File: src/rtl/add_accumulator_pkg.sv
// Shared width and FSM encoding for the frame accumulator and its ripple-carry adder.
package add_accumulator_pkg;

    localparam int ACC_N = 8;

    typedef enum logic [1:0] {
        S_IDLE = 2'd0,
        S_ACC  = 2'd1,
        S_DONE = 2'd2
    } state_t;

endpackage

File: src/rtl/add_accumulator_fa.sv
// N-bit ripple-carry adder (generate_fa): one full-adder cell per bit, carry chained LSB to MSB.
module generate_fa
    import add_accumulator_pkg::*;
#(
    parameter int N = ACC_N
) (
    input  logic [N-1:0] a_in,
    input  logic [N-1:0] b_in,
    input  logic         c_in,
    output logic [N-1:0] sum_out,
    output logic         carry_out
);

    logic [N:0] w_c;

    assign w_c[0] = c_in;

    for (genvar i = 0; i < N; i++) begin : g_bit
        assign sum_out[i] = a_in[i] ^ b_in[i] ^ w_c[i];
        assign w_c[i+1]   = (a_in[i] & b_in[i]) | (w_c[i] & (a_in[i] ^ b_in[i]));
    end

    assign carry_out = w_c[N];

endmodule

File: src/rtl/add_accumulator.sv
// Frame accumulator: sums len_in samples over valid/ready and hands back sum plus sticky overflow.
module add_accumulator
    import add_accumulator_pkg::*;
#(
    parameter int N     = ACC_N,
    parameter int CNT_W = 4
) (
    input  logic             clk,
    input  logic             rst_n,
    input  logic             start_in,
    input  logic [CNT_W-1:0] len_in,
    input  logic             data_valid_in,
    input  logic [N-1:0]     data_in,
    output logic             data_ready_out,
    output logic             result_valid_out,
    input  logic             result_ready_in,
    output logic [N-1:0]     sum_out,
    output logic             carry_out,
    output logic             busy_out
);

    state_t           r_state, w_next;
    logic [N-1:0]     r_acc, r_sum, w_add_sum;
    logic             r_ovf, r_carry, w_add_c;
    logic [CNT_W-1:0] r_rem;
    logic             w_start, w_xfer, w_last;

    assign w_start = (r_state == S_IDLE) && start_in;
    assign w_xfer  = (r_state == S_ACC) && data_valid_in;
    assign w_last  = w_xfer && (r_rem == CNT_W'(1));

    generate_fa #(.N(N)) u_fa (
        .a_in     (r_acc),
        .b_in     (data_in),
        .c_in     (1'b0),
        .sum_out  (w_add_sum),
        .carry_out(w_add_c)
    );

    always_ff @(posedge clk or negedge rst_n) begin
        if (!rst_n) r_state <= S_IDLE;
        else        r_state <= w_next;
    end

    always_comb begin
        w_next = r_state;
        case (r_state)
            S_IDLE: if (start_in) w_next = (len_in == '0) ? S_DONE : S_ACC;
            S_ACC:  if (w_last) w_next = S_DONE;
            S_DONE: if (result_ready_in) w_next = S_IDLE;
            default: w_next = S_IDLE;
        endcase
    end

    // Output registers load only on entry to DONE, so they hold steady through IDLE/ACC.
    always_ff @(posedge clk or negedge rst_n) begin
        if (!rst_n) begin
            r_acc   <= '0;
            r_ovf   <= 1'b0;
            r_rem   <= '0;
            r_sum   <= '0;
            r_carry <= 1'b0;
        end else if (w_start) begin
            r_acc <= '0;
            r_ovf <= 1'b0;
            r_rem <= len_in;
            if (len_in == '0) begin
                r_sum   <= '0;
                r_carry <= 1'b0;
            end
        end else if (w_xfer) begin
            r_acc <= w_add_sum;
            r_ovf <= r_ovf | w_add_c;
            r_rem <= r_rem - CNT_W'(1);
            if (w_last) begin
                r_sum   <= w_add_sum;
                r_carry <= r_ovf | w_add_c;
            end
        end
    end

    assign data_ready_out   = (r_state == S_ACC);
    assign result_valid_out = (r_state == S_DONE);
    assign busy_out         = (r_state != S_IDLE);
    assign sum_out          = r_sum;
    assign carry_out        = r_carry;

endmodule

File: config.mk
export PLATFORM = ihp-sg13g2
export DESIGN_NAME = add_accumulator
export DESIGN_NICKNAME = d
export VERILOG_FILES = /design/src/rtl/add_accumulator_pkg.sv /design/src/rtl/add_accumulator_fa.sv /design/src/rtl/add_accumulator.sv
export SDC_FILE = /design/constraint.sdc
export NUM_CORES = 1
export LEC_CHECK = 0
export ABC_AREA = 1
export BUFFER_PORTS_ARGS = -buffer_cell sg13g2_buf_4
export CAP_MARGIN = 25
export CORE_ASPECT_RATIO = 0.9
export CORE_UTILIZATION = 54
export CTS_CLUSTER_DIAMETER = 100
export CTS_CLUSTER_SIZE = 7
export DETAILED_ROUTE_END_ITERATION = 10
export PLACE_DENSITY = 0.8
export SLEW_MARGIN = 20
export SYNTH_ARGS = -nofsm -noshare
export SYNTH_HDL_FRONTEND = slang
export SYNTH_SLANG_ARGS = --single-unit
File: constraint.sdc
create_clock -name clk -period 1.57 [get_ports clk]
set_input_delay 0.2355 -clock clk [delete_from_list [all_inputs] [get_ports clk]]
set_output_delay 0.2355 -clock clk [all_outputs]
set_load 0.05 [all_outputs]
# --- Word-level counts from Yosys, hierarchy flattened ---
# Index checks and enable logic that the tools add are counted.
totals:
  regBits: 24
  latchBits: 0
  ram_bits: 0
  rom_bits: 0
  out_inout_bits: 12
  elab_cells: 81
  memories: 0
op_classes:
  add_sub_neg: 1
  n_mul: 0
  div: 0
  order_cmp: 0
  eq_ne: 7
  n_shift: 0
  n_mux: 19
  bitwise_logic: 38
  n_reduce_logical: 10
op_table:
  columns: ["cell", "count"]
  rows:
  - ["$mux W8", 6]
  - ["$and A1 B1 Y1", 15]
  - ["$xor A1 B1 Y1", 15]
  - ["$mux W2", 4]
  - ["$mux W4", 2]
  - ["$or A1 B1 Y1", 8]
  - ["$mux W1", 6]
  - ["$ne A2 B1 Y1 const B", 3]
  - ["$pmux W2 S3", 1]
  - ["$reduce_and A3 Y1", 2]
  - ["$reduce_bool A2 Y1", 3]
  - ["$eq A4 B1 Y1 const B", 1]
  - ["$logic_not A4 Y1", 1]
  - ["$sub A4 B1 Y4 const B", 1]
  - ["$logic_and A1 B1 Y1", 3]
  - ["$eq A2 B1 Y1 const B", 1]
  - ["$eq A2 B2 Y1 const B", 1]
  - ["$logic_not A2 Y1", 1]
  - ["$ne A2 B2 Y1 const B", 1]

# --- Longest topological paths before layout ---
# Gate-level depths: netlist (run 1).
logic_depth:
  depth_word: 19
  mapped_depth: 16
  ltp_nobuf: 16

# --- Cells and area by module ---
# Synthesis (run 1) repeated with hierarchy kept, for this count alone.
hier_totals:
  cells_unflattened: 188
  area_unflattened_um2: 2690.8
modules_own_cells:
  columns: ["mod", "instances", "cells_each", "area_per_inst_um2", "seq_area_each_um2"]
  rows:
  - ["add_accumulator", 1, 144, 2219.0, 1175.7]
  - ["generate_fa", 1, 44, 471.7, 0.0]

# --- Worst setup path after synthesis (run 1) ---
# OpenSTA, ideal clock, no wires.
synth_timing:
  path_type: "register to register"
  startpoint: "register r_state[0]"
  endpoint: "register r_sum[3], in the netlist sum_out[3]"
  arrival_ns: 1.252
  slack_ns: 0.194
  stages_incl_launch_ff: 10
  n_path_buf: 1
  synth_period_minus_slack_ns: 1.376
  cell_sequence: "dfrbpq_1 inv_1 nor2_1 nand2_1 inv_1 nand2_2 nand2_2 buf_1 nor2_1 a21oi_1"
synth_between:
  elab_chain_len: 5
  word_cells_on_any_way: 10
  classes_between: "2 x eq/ne; 1 x mux; 7 x reduce/logical"
synth_lines:
  columns: ["item", "line", "text"]
  rows:
  - ["from (decl)", "add_accumulator.sv:22", "state_t r_state, w_next;"]
  - ["from (signal assigned)", "add_accumulator.sv:42", "else r_state <= w_next;"]
  - ["$eq A2 B1 Y1 (*)", null, null]
  - ["net data_ready_out", "add_accumulator.sv:14", "output logic data_ready_out,"]
  - ["$logic_and A1 B1 Y1 (*)", "add_accumulator.sv:29", "assign w_xfer = (r_state == S_ACC) && data_valid_in;"]
  - ["$logic_and A1 B1 Y1", "add_accumulator.sv:30", "assign w_last = w_xfer && (r_rem == CNT_W'(1));"]
  - ["$reduce_bool A2 Y1 (no line)", null, null]
  - ["$reduce_and A3 Y1 (no line) (*)", null, null]
  - ["to (signal assigned)", "add_accumulator.sv:76", "r_sum <= w_add_sum;"]
  - ["to (decl)", "add_accumulator.sv:23", "logic [N-1:0] r_acc, r_sum, w_add_sum;"]
# The timed path passes the listed nets; every way through them passes the cells marked *.
# A chain may end at the register's enable or synchronous reset.

# --- Worst setup path after layout (run 1) ---
layout_timing:
  startpoint: "register r_acc[0]"
  endpoint: "register r_ovf"
layout_between:
  elab_chain_len: 18
layout_lines:
  columns: ["item", "line", "text"]
  rows:
  - ["from (decl)", "add_accumulator.sv:23", null]
  - ["from (signal assigned)", "add_accumulator.sv:72", "r_acc <= w_add_sum;"]
  - ["$and A1 B1 Y1 (2 in series)", "add_accumulator_fa.sv:20", "assign w_c[i+1] = (a_in[i] & b_in[i]) | (w_c[i] & (a_in[i] ^ b_in[i]));"]
  - ["$or A1 B1 Y1", "add_accumulator_fa.sv:20", null]
  - ["$and A1 B1 Y1", "add_accumulator_fa.sv:20", null]
  - ["$or A1 B1 Y1", "add_accumulator_fa.sv:20", null]
  - ["$and A1 B1 Y1", "add_accumulator_fa.sv:20", null]
  - ["$or A1 B1 Y1", "add_accumulator_fa.sv:20", null]
  - ["$and A1 B1 Y1", "add_accumulator_fa.sv:20", null]
  - ["$or A1 B1 Y1", "add_accumulator_fa.sv:20", null]
  - ["$and A1 B1 Y1", "add_accumulator_fa.sv:20", null]
  - ["$or A1 B1 Y1", "add_accumulator_fa.sv:20", null]
  - ["$and A1 B1 Y1", "add_accumulator_fa.sv:20", null]
  - ["$or A1 B1 Y1", "add_accumulator_fa.sv:20", null]
  - ["$and A1 B1 Y1", "add_accumulator_fa.sv:20", null]
  - ["$or A1 B1 Y1", "add_accumulator_fa.sv:20", null]
  - ["$or A1 B1 Y1", "add_accumulator.sv:73", "r_ovf <= r_ovf | w_add_c;"]
  - ["$mux W1", "add_accumulator.sv:71", "end else if (w_xfer) begin"]
  - ["$mux W1", "add_accumulator.sv:63", "end else if (w_start) begin"]
  - ["to (signal assigned)", "add_accumulator.sv:73", null]
  - ["to (decl)", "add_accumulator.sv:24", "logic r_ovf, r_carry, w_add_c;"]
# No other way between the ends. The select of a mux whose other input is x is not followed.

==> results of run 1 <==
==> cells in the mapped netlist (all sizes together), types with 3 or more instances <==
| master | n |
|---|---|
| a21oi | 16 |
| a22oi | 4 |
| buf | 3 |
| dfrbpq | 24 |
| inv | 13 |
| nand2 | 39 |
| nand3 | 3 |
| nor2 | 16 |
| nor4 | 3 |
| o21ai | 15 |
| xor2 | 6 |
==> cells by family (layout without fill, tap and decap cells) <==
kind of cell / after synthesis / after routing / synth area share [%]
AND/OR/NAND/NOR: 67 / 67 / 24.8
AO/OA/AOI/OAI: 35 / 35 / 13.9
flip-flops: 24 / 24 / 50.3
buffers and inverters: 16 / 55 / 4.50
XOR/XNOR: 8 / 8 / 4.97
multiplexers: 2 / 2 / 1.55
==> flip-flops by register name, indices dropped and copies added (netlist names) <==
name	cells
r_state	2
r_rem	4
carry_out	1
sum_out	8
r_ovf	1
r_acc	8
==> how the worst max path moves through the flow <==
stage,start,to,slack [ns],depth (start not counted)
after floorplan,r_state[0],sum_out[3],0.19,9
after global placement,data_in[0],carry_out,0.24,17
after detailed placement,data_in[0],carry_out,0.16,17
after CTS,r_acc[0],carry_out,0.23,16
after global routing,r_acc[0],carry_out,0.09,16
final,r_acc[0],r_ovf,0.23,16
==> worst max-delay path, stage by stage, from the launching register on <==
cell and delay (ns):
dfrbpq_1 0.22, nand2_2 0.06, o21ai_1 0.18, nand2_2 0.08
nand2_2 0.06, nand2_2 0.05, nand2_2 0.05, nand2_2 0.05
nand2_2 0.05, nand2_2 0.05, nand2_2 0.05, nand2_2 0.06
nand2_2 0.04, nand2_2 0.07, nand2_2 0.05, nand3_1 0.08
nand2_1 0.04
==> routing by layer <==
layer	share of wire [%]	vias up	routed length, um	global-route usage, %
Metal1	-	603	-	-
Metal2	54	498	2290	16.0
Metal3	43	33	1830	9.90
Metal4	2.9	2	123	0
Metal5	0.024	-	1	0
==> area by class of cell <==
type | instances | area (um^2)
timing repair buffer | 37 | 472
sequential | 24 | 1180
inverter | 13 | 76.2
clock buffer | 5 | 45.4
fill | 214 | 1330
multi-input combinational | 112 | 1060
==> layout by cell type, fill, tap and decap left out, types with 3 or more instances in the layout <==
cell / n
xor2_1: 6
nor2_1: 14
a22oi_1: 4
buf_2: 5
o21ai_1: 15
buf_1: 9
nand2_1: 24
nand3_1: 3
nand2_2: 15
inv_1: 12
dfrbpq_1: 24
buf_4: 28
nor4_1: 3
a21oi_1: 16
==> per-stage QoR <==
| stage | total power, mW | area, um^2 | setup WS, ns | instances | hold WS [ns] |
|---|---|---|---|---|---|
| 3_5_place_dp | 2.54 | 2780 | 0.162 | 186 | 0.290 |
| 5_1_grt | 2.87 | 2830 | 0.0872 | 191 | 0.191 |
| 3_3_place_gp | 2.48 | 2780 | 0.237 | 186 | 0.286 |
| 4_1_cts | 2.72 | 2830 | 0.230 | 191 | 0.213 |
| 2_1_floorplan | 2.17 | 2340 | 0.194 | 152 | 0.271 |
| 6_report | 2.71 | 2830 | 0.228 | 191 | 0.217 |
==> power groups by stage <==
stage	sequential, mW	clock, mW	combinational [mW]
floorplan	1.52	0	0.653
global placement	1.36	0	1.12
detailed placement	1.37	0	1.16
CTS	1.36	0.192	1.17
global route	1.38	0.221	1.28
finish	1.36	0.187	1.16
==> run summary, run 1 <==
Ant. Diodes: 0
Initial antenna violation count: 0
Vias: 1136
Post-layout util: 68.1%
Worst Hold Class: input pin to asynchronous set/reset pin
Max VDD drop: 11400 uV
Area growth, synth to finish: 20.9%
Worst Path Max Fanout: 3
Reg2reg path depth: 16
Register area share after synthesis: 50.3%
Max-fanout violation count: 0
FMAX: 745 MHz
PortBufs: 28
Synth warn: 1
CTS tree: built
Setup bufs post-CTS: 0
Fin crit share: 85.5%
Layout Skew: 0.00418 ns
Final WL: 4240 um
Reg-to-Reg Start: r_acc[0]
Total track usage: 6.27%
1st-pass router iterations: 4
Synthesized area: 2340 um^2
Worst reg2reg path endpoint: r_ovf
DIE WIDTH: 104 um
WP data required: 1.66 ns
Row count: 16
Initial Utilization: 56.3%
Power per cell area: 958 nW/um^2
Cell variety after synth: 21
Pleak: 99.8 nW
Sum Neg Setup Slack: 0 ns
# Taps: 0
Post-DRT Antenna Nets: 0
Share of cells above drive strength 1: 26.7%
Syn_nets: 169
H-tree levels: 2
Psw: 0.981 mW
CTS clk-pin slew, worst paths: 0.07 ns
Top FF cell, synth: dfrbpq_1
Yosys top cell area share: 50.3%
Clock sink total: 24
Worst path arrival time: 1.43 ns
Fin. Hold Viols: 0
Status: finished, final reports clean
Sequential Power Share: 50.1%
Dominant cells by area after synthesis: dfrbpq_1, nand2_1, nand2_2
Post-Syn Instances: 152
IO Pins: 29
Final RePlAce weighted congestion: 0.473
Clk buf depth: 2
DP HPWL: 3460 um
Max cap viols: 0
Worst-Skew Late Latency: 0.20 ns
First-pass GRT wire length: 6890 um
Int Pwr: 1.72 mW
WL/cell: 22.2 um
# resized after CTS: 0
RSZ-0062 raised after global routing: false
Die Area: 10200 um^2
Clock Power Share: 6.9%
DRC violations left: 0
Final slew viol count: 0
CP startpoint kind: flip-flop
#FFs+latches synth: 24
Post-CTS Hold Fix Bufs: 0
Leading area contributor after synthesis: dfrbpq_1
Gate power share: 43.0%
Reg2Reg Setup Slack: 0.23 ns
Nets: 210
GRT overflow: 0
Via density: 5.95
Area of the core: 4150 um^2
Crit Path Class: flip-flop to flip-flop
Synth Area per Inst: 15.4 um^2
CTS Root Cell: buf_2
Sw Share: 36.3%
CTS buffer count: 5
Pin count of the biggest net entering global routing: 9
Worst slew pin tran: 0.273 ns
Slew margin rel.: 89.1%
Crit path capture type: flip-flop
Die span in y: 97.4 um
Number of global-route vias before repair: 1159
Crit path time final: 1.34 ns
DRT iter0 DRCs: 65
# setup viols final: 0
Power figures use the tool's default switching activity.
==> run 2, diff against run 1 <==
--- a/config.mk
+++ b/config.mk
@@ -9,11 +9,11 @@
 export BUFFER_PORTS_ARGS = -buffer_cell sg13g2_buf_4
 export CAP_MARGIN = 25
 export CORE_ASPECT_RATIO = 0.9
-export CORE_UTILIZATION = 54
+export CORE_UTILIZATION = 49
 export CTS_CLUSTER_DIAMETER = 100
 export CTS_CLUSTER_SIZE = 7
 export DETAILED_ROUTE_END_ITERATION = 10
-export PLACE_DENSITY = 0.8
+export PLACE_DENSITY = 0.76
 export SLEW_MARGIN = 20
 export SYNTH_ARGS = -nofsm -noshare
 export SYNTH_HDL_FRONTEND = slang
==> constraint.sdc (replaced) <==
create_clock -name clk -period 1.1 [get_ports clk]
set_input_delay 0.165 -clock clk [delete_from_list [all_inputs] [get_ports clk]]
set_output_delay 0.165 -clock clk [all_outputs]
set_load 0.05 [all_outputs]
==> run 2 against run 1 <==
Against the previous run: the flow now finishes with violations (setup timing); final cell count is 14% higher; worst hold slack worse by 0.061 ns; flip-flop and latch count stayed put; final area is 9.3% higher; setup slack worse by 0.34 ns; combinational power is 62% higher; sequential power is 43% higher; largest power group unchanged; first-iteration DRC count is 18% higher; maximum frequency is 11% higher; register-to-register slack worse by 0.34 ns; wire length is 11% higher; via count is 10% higher; critical path type unchanged.
==> run summary, run 2 (same netlist as run 1, synthesis figures left out) <==
Hold Startpoint: data_valid_in
WL/cell: 21.6 um
Hold depth: 3
FMAX: 828 MHz
Worst path arrival time: 1.29 ns
Max cap viols: 0
Total track usage: 6.35%
Nets: 233
Area of the core: 4380 um^2
Pleak: 104 nW
Row count: 16
CP startpoint kind: flip-flop
Clock sink total: 24
CTS buffer count: 5
Reg2reg path depth: 16
Most frequent CP cell: nand2_2
Violated checks: setup timing
Busiest grt layer: Metal2
Highest-count cells in the layout ignoring fill and taps: buf_4, buf_1, nand2_1, dfrbpq_1, nand2_2
Area growth, synth to finish: 32.1%
Reg2Reg Setup Slack: -0.11 ns
Slowest cell on the critical path: dfrbpq_2
DRC violations left: 0
DIE WIDTH: 108 um
Via density: 5.78
Crit path time final: 1.21 ns
Initial antenna violation count: 0
Post-DRT Antenna Nets: 0
Design area: 3090 um^2
Most common cell after layout, fill and taps aside: buf_4
Cell Count, Final, Fillers Out: 217
Pin count of the biggest net entering global routing: 9
PortBufs: 28
WP data required: 1.18 ns
Power per cell area: 1370 nW/um^2
Die Area: 10800 um^2
Placement Cell Area: 2870 um^2
Final slew viol count: 0
H-tree levels: 2
Final WL: 4690 um
Final RePlAce weighted congestion: 0.472
GRT overflow: 0
# Taps: 0
Initial Utilization: 53.3%
Share of cells above drive strength 1: 28.6%
Worst slew pin tran: 0.242 ns
Ant. Diodes: 0
Worst-Skew Late Latency: 0.20 ns
Slowest cell delay on critical path: 0.20 ns
Post-layout util: 70.4%
IO Pins: 29
Post-Place Cells: 196
Crit Path Class: flip-flop to flip-flop
Layout fillers: 203
Metal3 usage: 9.72%
Max VDD drop: 7580 uV
# setup viols final: 7
RSZ-0062 raised after global routing: true
Post-route setup slack: -0.108 ns
Slew margin rel.: 90.3%
Metal4 Track Usage GR: 0.777%
Die span in y: 101 um
First-pass GRT wire length: 7320 um
Fin. Hold Viols: 0
CP top delay family: simple AND/OR/NAND/NOR gates
1st-pass router iterations: 4
Clk buf depth: 2
CTS clk-pin slew, worst paths: 0.05 ns
Crit path cell chain: nand2_2 > o21ai_1 > nand2_2 > nand2_2 > nand2_2 > nand2_2 > nand2_2 > nand2_2 > nand2_2 > nand2_2 > nand2_2 > nand2_2 > nand2_2 > nand2_2 > nand3_1 > nand2_1
CTS Root Cell: buf_4
Status: finished, violations left
Max-fanout violation count: 0
Post-CTS Hold Fix Bufs: 0
Reg-to-Reg Start: r_acc[0]
DP HPWL: 3480 um
Number of global-route vias before repair: 1232
Layout Skew: 0.00512 ns
Worst Path Max Fanout: 3
Worst Hold Path EP: r_rem[3]
Worst reg2reg path endpoint: r_ovf
Metal2 GRT Util: 15.8%
CTS tree: built
Worst Path Buf+Inv: 0
DRT iter0 DRCs: 77
Worst Hold Class: input pin to flip-flop
Fin crit share: 110%
Vias: 1254
Crit path capture type: flip-flop
run 2: cell types whose count changed in the layout (fill, tap and decap cells not counted):
cell,before,now
nor2_1,14,12
dfrbpq_2,0,2
buf_1,9,31
inv_1,12,11
buf_8,0,1
buf_4,28,34
inv_2,0,1
nor2_2,2,4
nand2_1,24,22
nand2_2,15,17
dfrbpq_1,24,22
buf_2,5,2
run 2: where the power goes:
group,internal [mW],total (mW),switching [mW]
registers,1.77,1.94,0.176
clock network,0.198,0.399,0.200
logic,0.755,1.88,1.12
run 2: how the worst max path moves through the flow:
stage                          start   endpoint  slack, ns  cells after the start
after floorplan             r_acc[0]  carry_out      -0.04                     16
final                       r_acc[0]      r_ovf      -0.11                     16
after global placement    data_in[0]  carry_out      -0.08                     17
after CTS                   r_acc[0]      r_ovf      -0.09                     16
after detailed placement  data_in[0]      r_ovf      -0.15                     17
after global routing        r_acc[0]      r_ovf      -0.25                     16
run 2: per-layer routing:
| metal | up-vias | wire (um) |
|---|---|---|
| Metal4 | 0 | 383 |
| Metal2 | 532 | 2370 |
| Metal3 | 72 | 1940 |
| Metal5 | - | 0 |
| Metal1 | 650 | - |
run 2: stage by stage:
stage / setup WS [ns] / power [mW] / hold slack (ns) / setup TNS [ns]
floorplan: -0.0379 / 3.13 / 0.262 / -0.0844
global route: -0.248 / 4.48 / 0.146 / -1.62
detailed placement: -0.151 / 3.71 / 0.290 / -0.727
finish: -0.108 / 4.22 / 0.156 / -0.455
global placement: -0.0846 / 3.64 / 0.287 / -0.393
CTS: -0.0897 / 4.13 / 0.148 / -0.382
run 2: area by class of cell:
type | instances | area (um^2) | area share (%)
clock buffer | 8 | 94.3 | 3.06
inverter | 13 | 78.0 | 2.53
multi-input combinational | 112 | 1070 | 34.7
sequential | 24 | 1180 | 38.2
timing repair buffer | 60 | 666 | 21.6
run 2: repair_timing:
item                                    4_1_cts  5_1_grt
gates cloned                                  0        0
setup buffers                                 3       10
endpoints found under the hold margin         0        0
pin swaps                                     3        1
resized for setup                             0        3
endpoints found under the setup margin        7       16
run 2: tightest hold or removal path: stages:
cell	delay (ns)
buf_4	0.06
nand2_2	0.04
o21ai_1	0.06
==> run 3, diff against run 2 <==
--- a/config.mk
+++ b/config.mk
@@ -13,8 +13,10 @@
 export CTS_CLUSTER_DIAMETER = 100
 export CTS_CLUSTER_SIZE = 7
 export DETAILED_ROUTE_END_ITERATION = 10
-export PLACE_DENSITY = 0.76
+export HOLD_SLACK_MARGIN = 0.08
+export PLACE_DENSITY = 0.73
 export SLEW_MARGIN = 20
 export SYNTH_ARGS = -nofsm -noshare
 export SYNTH_HDL_FRONTEND = slang
 export SYNTH_SLANG_ARGS = --single-unit
+export TNS_END_PERCENT = 30
==> run 3 against run 2 <==
Against the previous run: the flow still finishes with violations (setup timing); die area did not move; count of clock-buffer cells in the layout did not move; flip-flop and latch count did not move; wire length fell by 4.1%; critical path type unchanged; largest cell class unchanged.
==> run summary, run 3 (same netlist as run 1, synthesis figures left out) <==
Status: finished, violations left
Violated checks: setup timing
Nets: 238
Layout Skew: 0.00363 ns
PortBufs: 28
Worst-Skew Late Latency: 0.19 ns
Multi-input gate area: 1080 um^2
Power per cell area: 1350 nW/um^2
Slew margin rel.: 91.0%
Die span in y: 101 um
Clock Power Share: 9.4%
Max-fanout violation count: 0
DP HPWL: 3340 um
WP data required: 1.17 ns
Crit path to: r_acc[1]
Fin Hold WS: 0.156 ns
Crit path time final: 1.24 ns
Int Pwr: 2.75 mW
Worst reg2reg path endpoint: r_acc[1]
Post-Place Cells: 197
Wire length on Metal2: 2370 um
Highest-count cells in the layout ignoring fill and taps: buf_1, buf_4, nand2_1, dfrbpq_1, nand2_2
Via density: 5.59
Worst Path Max Fanout: 3
Critical path origin: r_acc[0]
CTS tree: built
Row count: 16
# Taps: 0
Sw Share: 35.4%
1st-pass router iterations: 4
CTS Root Cell: buf_4
# setup viols final: 12
Metal4 wire len: 188 um
Pin count of the biggest net entering global routing: 9
Crit path capture type: flip-flop
Pleak: 102 nW
DIE WIDTH: 108 um
Fin crit share: 113%
Max VDD drop: 16900 uV
Psw: 1.50 mW
First-pass GRT wire length: 6780 um
Vias: 1240
Storage cell area: 1180 um^2
Most common cell after layout, fill and taps aside: buf_1
Reg2Reg Setup Slack: -0.14 ns
Worst path arrival time: 1.31 ns
Gate power share: 44.9%
Max cap viols: 0
Crit Path Class: flip-flop to flip-flop
Post-layout util: 71.9%
DRT iter0 DRCs: 113
CTS clk-pin slew, worst paths: 0.05 ns
CP startpoint kind: flip-flop
Die Area: 10800 um^2
Fin. Hold Viols: 0
Worst Hold Class: input pin to flip-flop
DRC violations left: 0
Design area: 3150 um^2
Metal3 wire len: 1940 um
Final slew viol count: 0
Post-DRT Antenna Nets: 0
RSZ-0062 raised after global routing: true
Ant. Diodes: 0
Hold depth: 3
Area growth, synth to finish: 34.9%
GRT overflow: 0
Final RePlAce weighted congestion: 0.472
IO Pins: 29
Initial Utilization: 53.3%
Area of the core: 4380 um^2
Post-route setup slack: -0.143 ns
Reg2reg path depth: 14
WL/cell: 20.3 um
Placement Cell Area: 2910 um^2
Final WL: 4500 um
Layout fillers: 201
H-tree levels: 2
Reg-to-Reg Start: r_acc[0]
Initial antenna violation count: 0
Worst slew pin tran: 0.225 ns
Sequential Power Share: 45.7%
Clock sink total: 24
Number of global-route vias before repair: 1149
Total track usage: 5.82%
FMAX: 805 MHz
CTS buffer count: 5
Cell Count, Final, Fillers Out: 222
Clk buf depth: 2
Share of cells above drive strength 1: 30.2%
-- run 3: changes by cell type in the layout (fill, tap and decap cells not counted), sizes merged --
cell	previous run	this run
buf	68	73
-- run 3: critical path: stages, from the launching register on --
cell	delay [ns]
dfrbpq_2	0.19
nand2_2	0.04
buf_1	0.06
buf_1	0.06
buf_1	0.06
buf_1	0.06
buf_1	0.07
buf_1	0.09
buf_1	0.08
buf_1	0.07
buf_1	0.07
inv_2	0.04
a21oi_1	0.08
o21ai_1	0.07
o21ai_1	0.08
-- run 3: cell type report --
type | count | area share (%)
Clock buffer | 8 | 2.99
Multi-Input combinational cell | 112 | 34.4
Timing Repair Buffer | 65 | 22.7
Sequential cell | 24 | 37.4
Inverter | 13 | 2.53
-- run 3: what timing repair did --
action / in CTS / in global routing
endpoints found under the setup margin: 6 / 15
pin swaps: 2 / 7
setup buffers: 0 / 18
cloned: 0 / 0
hold buffers: 0 / 0
gates resized for setup: 0 / 6
-- run 3: layer usage --
layer / part of all wire [%] / GRT usage, % / vias up
Metal1: - / - / 660
Metal2: 53 / 14.5 / 536
Metal3: 43 / 9.37 / 44
Metal4: 4.2 / 0 / 0
Metal5: 0 / 0 / -
-- run 3: worst min-delay path by stage --
stage / start / end / slack, ns
finish: data_valid_in / r_rem[3] / 0.16
CTS: data_valid_in / r_rem[3] / 0.15
floorplan: rst_n / carry_out / 0.26
detailed placement: r_ovf / r_ovf / 0.29
global route: data_valid_in / r_rem[3] / 0.16
global placement: r_ovf / r_ovf / 0.29
-- run 3: power groups by stage --
stage	Combinational, mW	Sequential, mW	Clock [mW]
final	1.91	1.94	0.400
after detailed placement	1.77	1.96	0
after global routing	2.10	1.98	0.434
after global placement	1.74	1.94	0
after CTS	1.78	1.94	0.407
after floorplan	0.948	2.18	0
-- run 3: through the flow --
stage	setup WS, ns	TNS [ns]	total power, mW
after floorplan	-0.0379	-0.0844	3.13
after global placement	-0.0808	-0.412	3.68
after detailed placement	-0.135	-0.594	3.73
after CTS	-0.0927	-0.329	4.13
after global routing	-0.252	-3.07	4.51
final	-0.143	-1.24	4.25
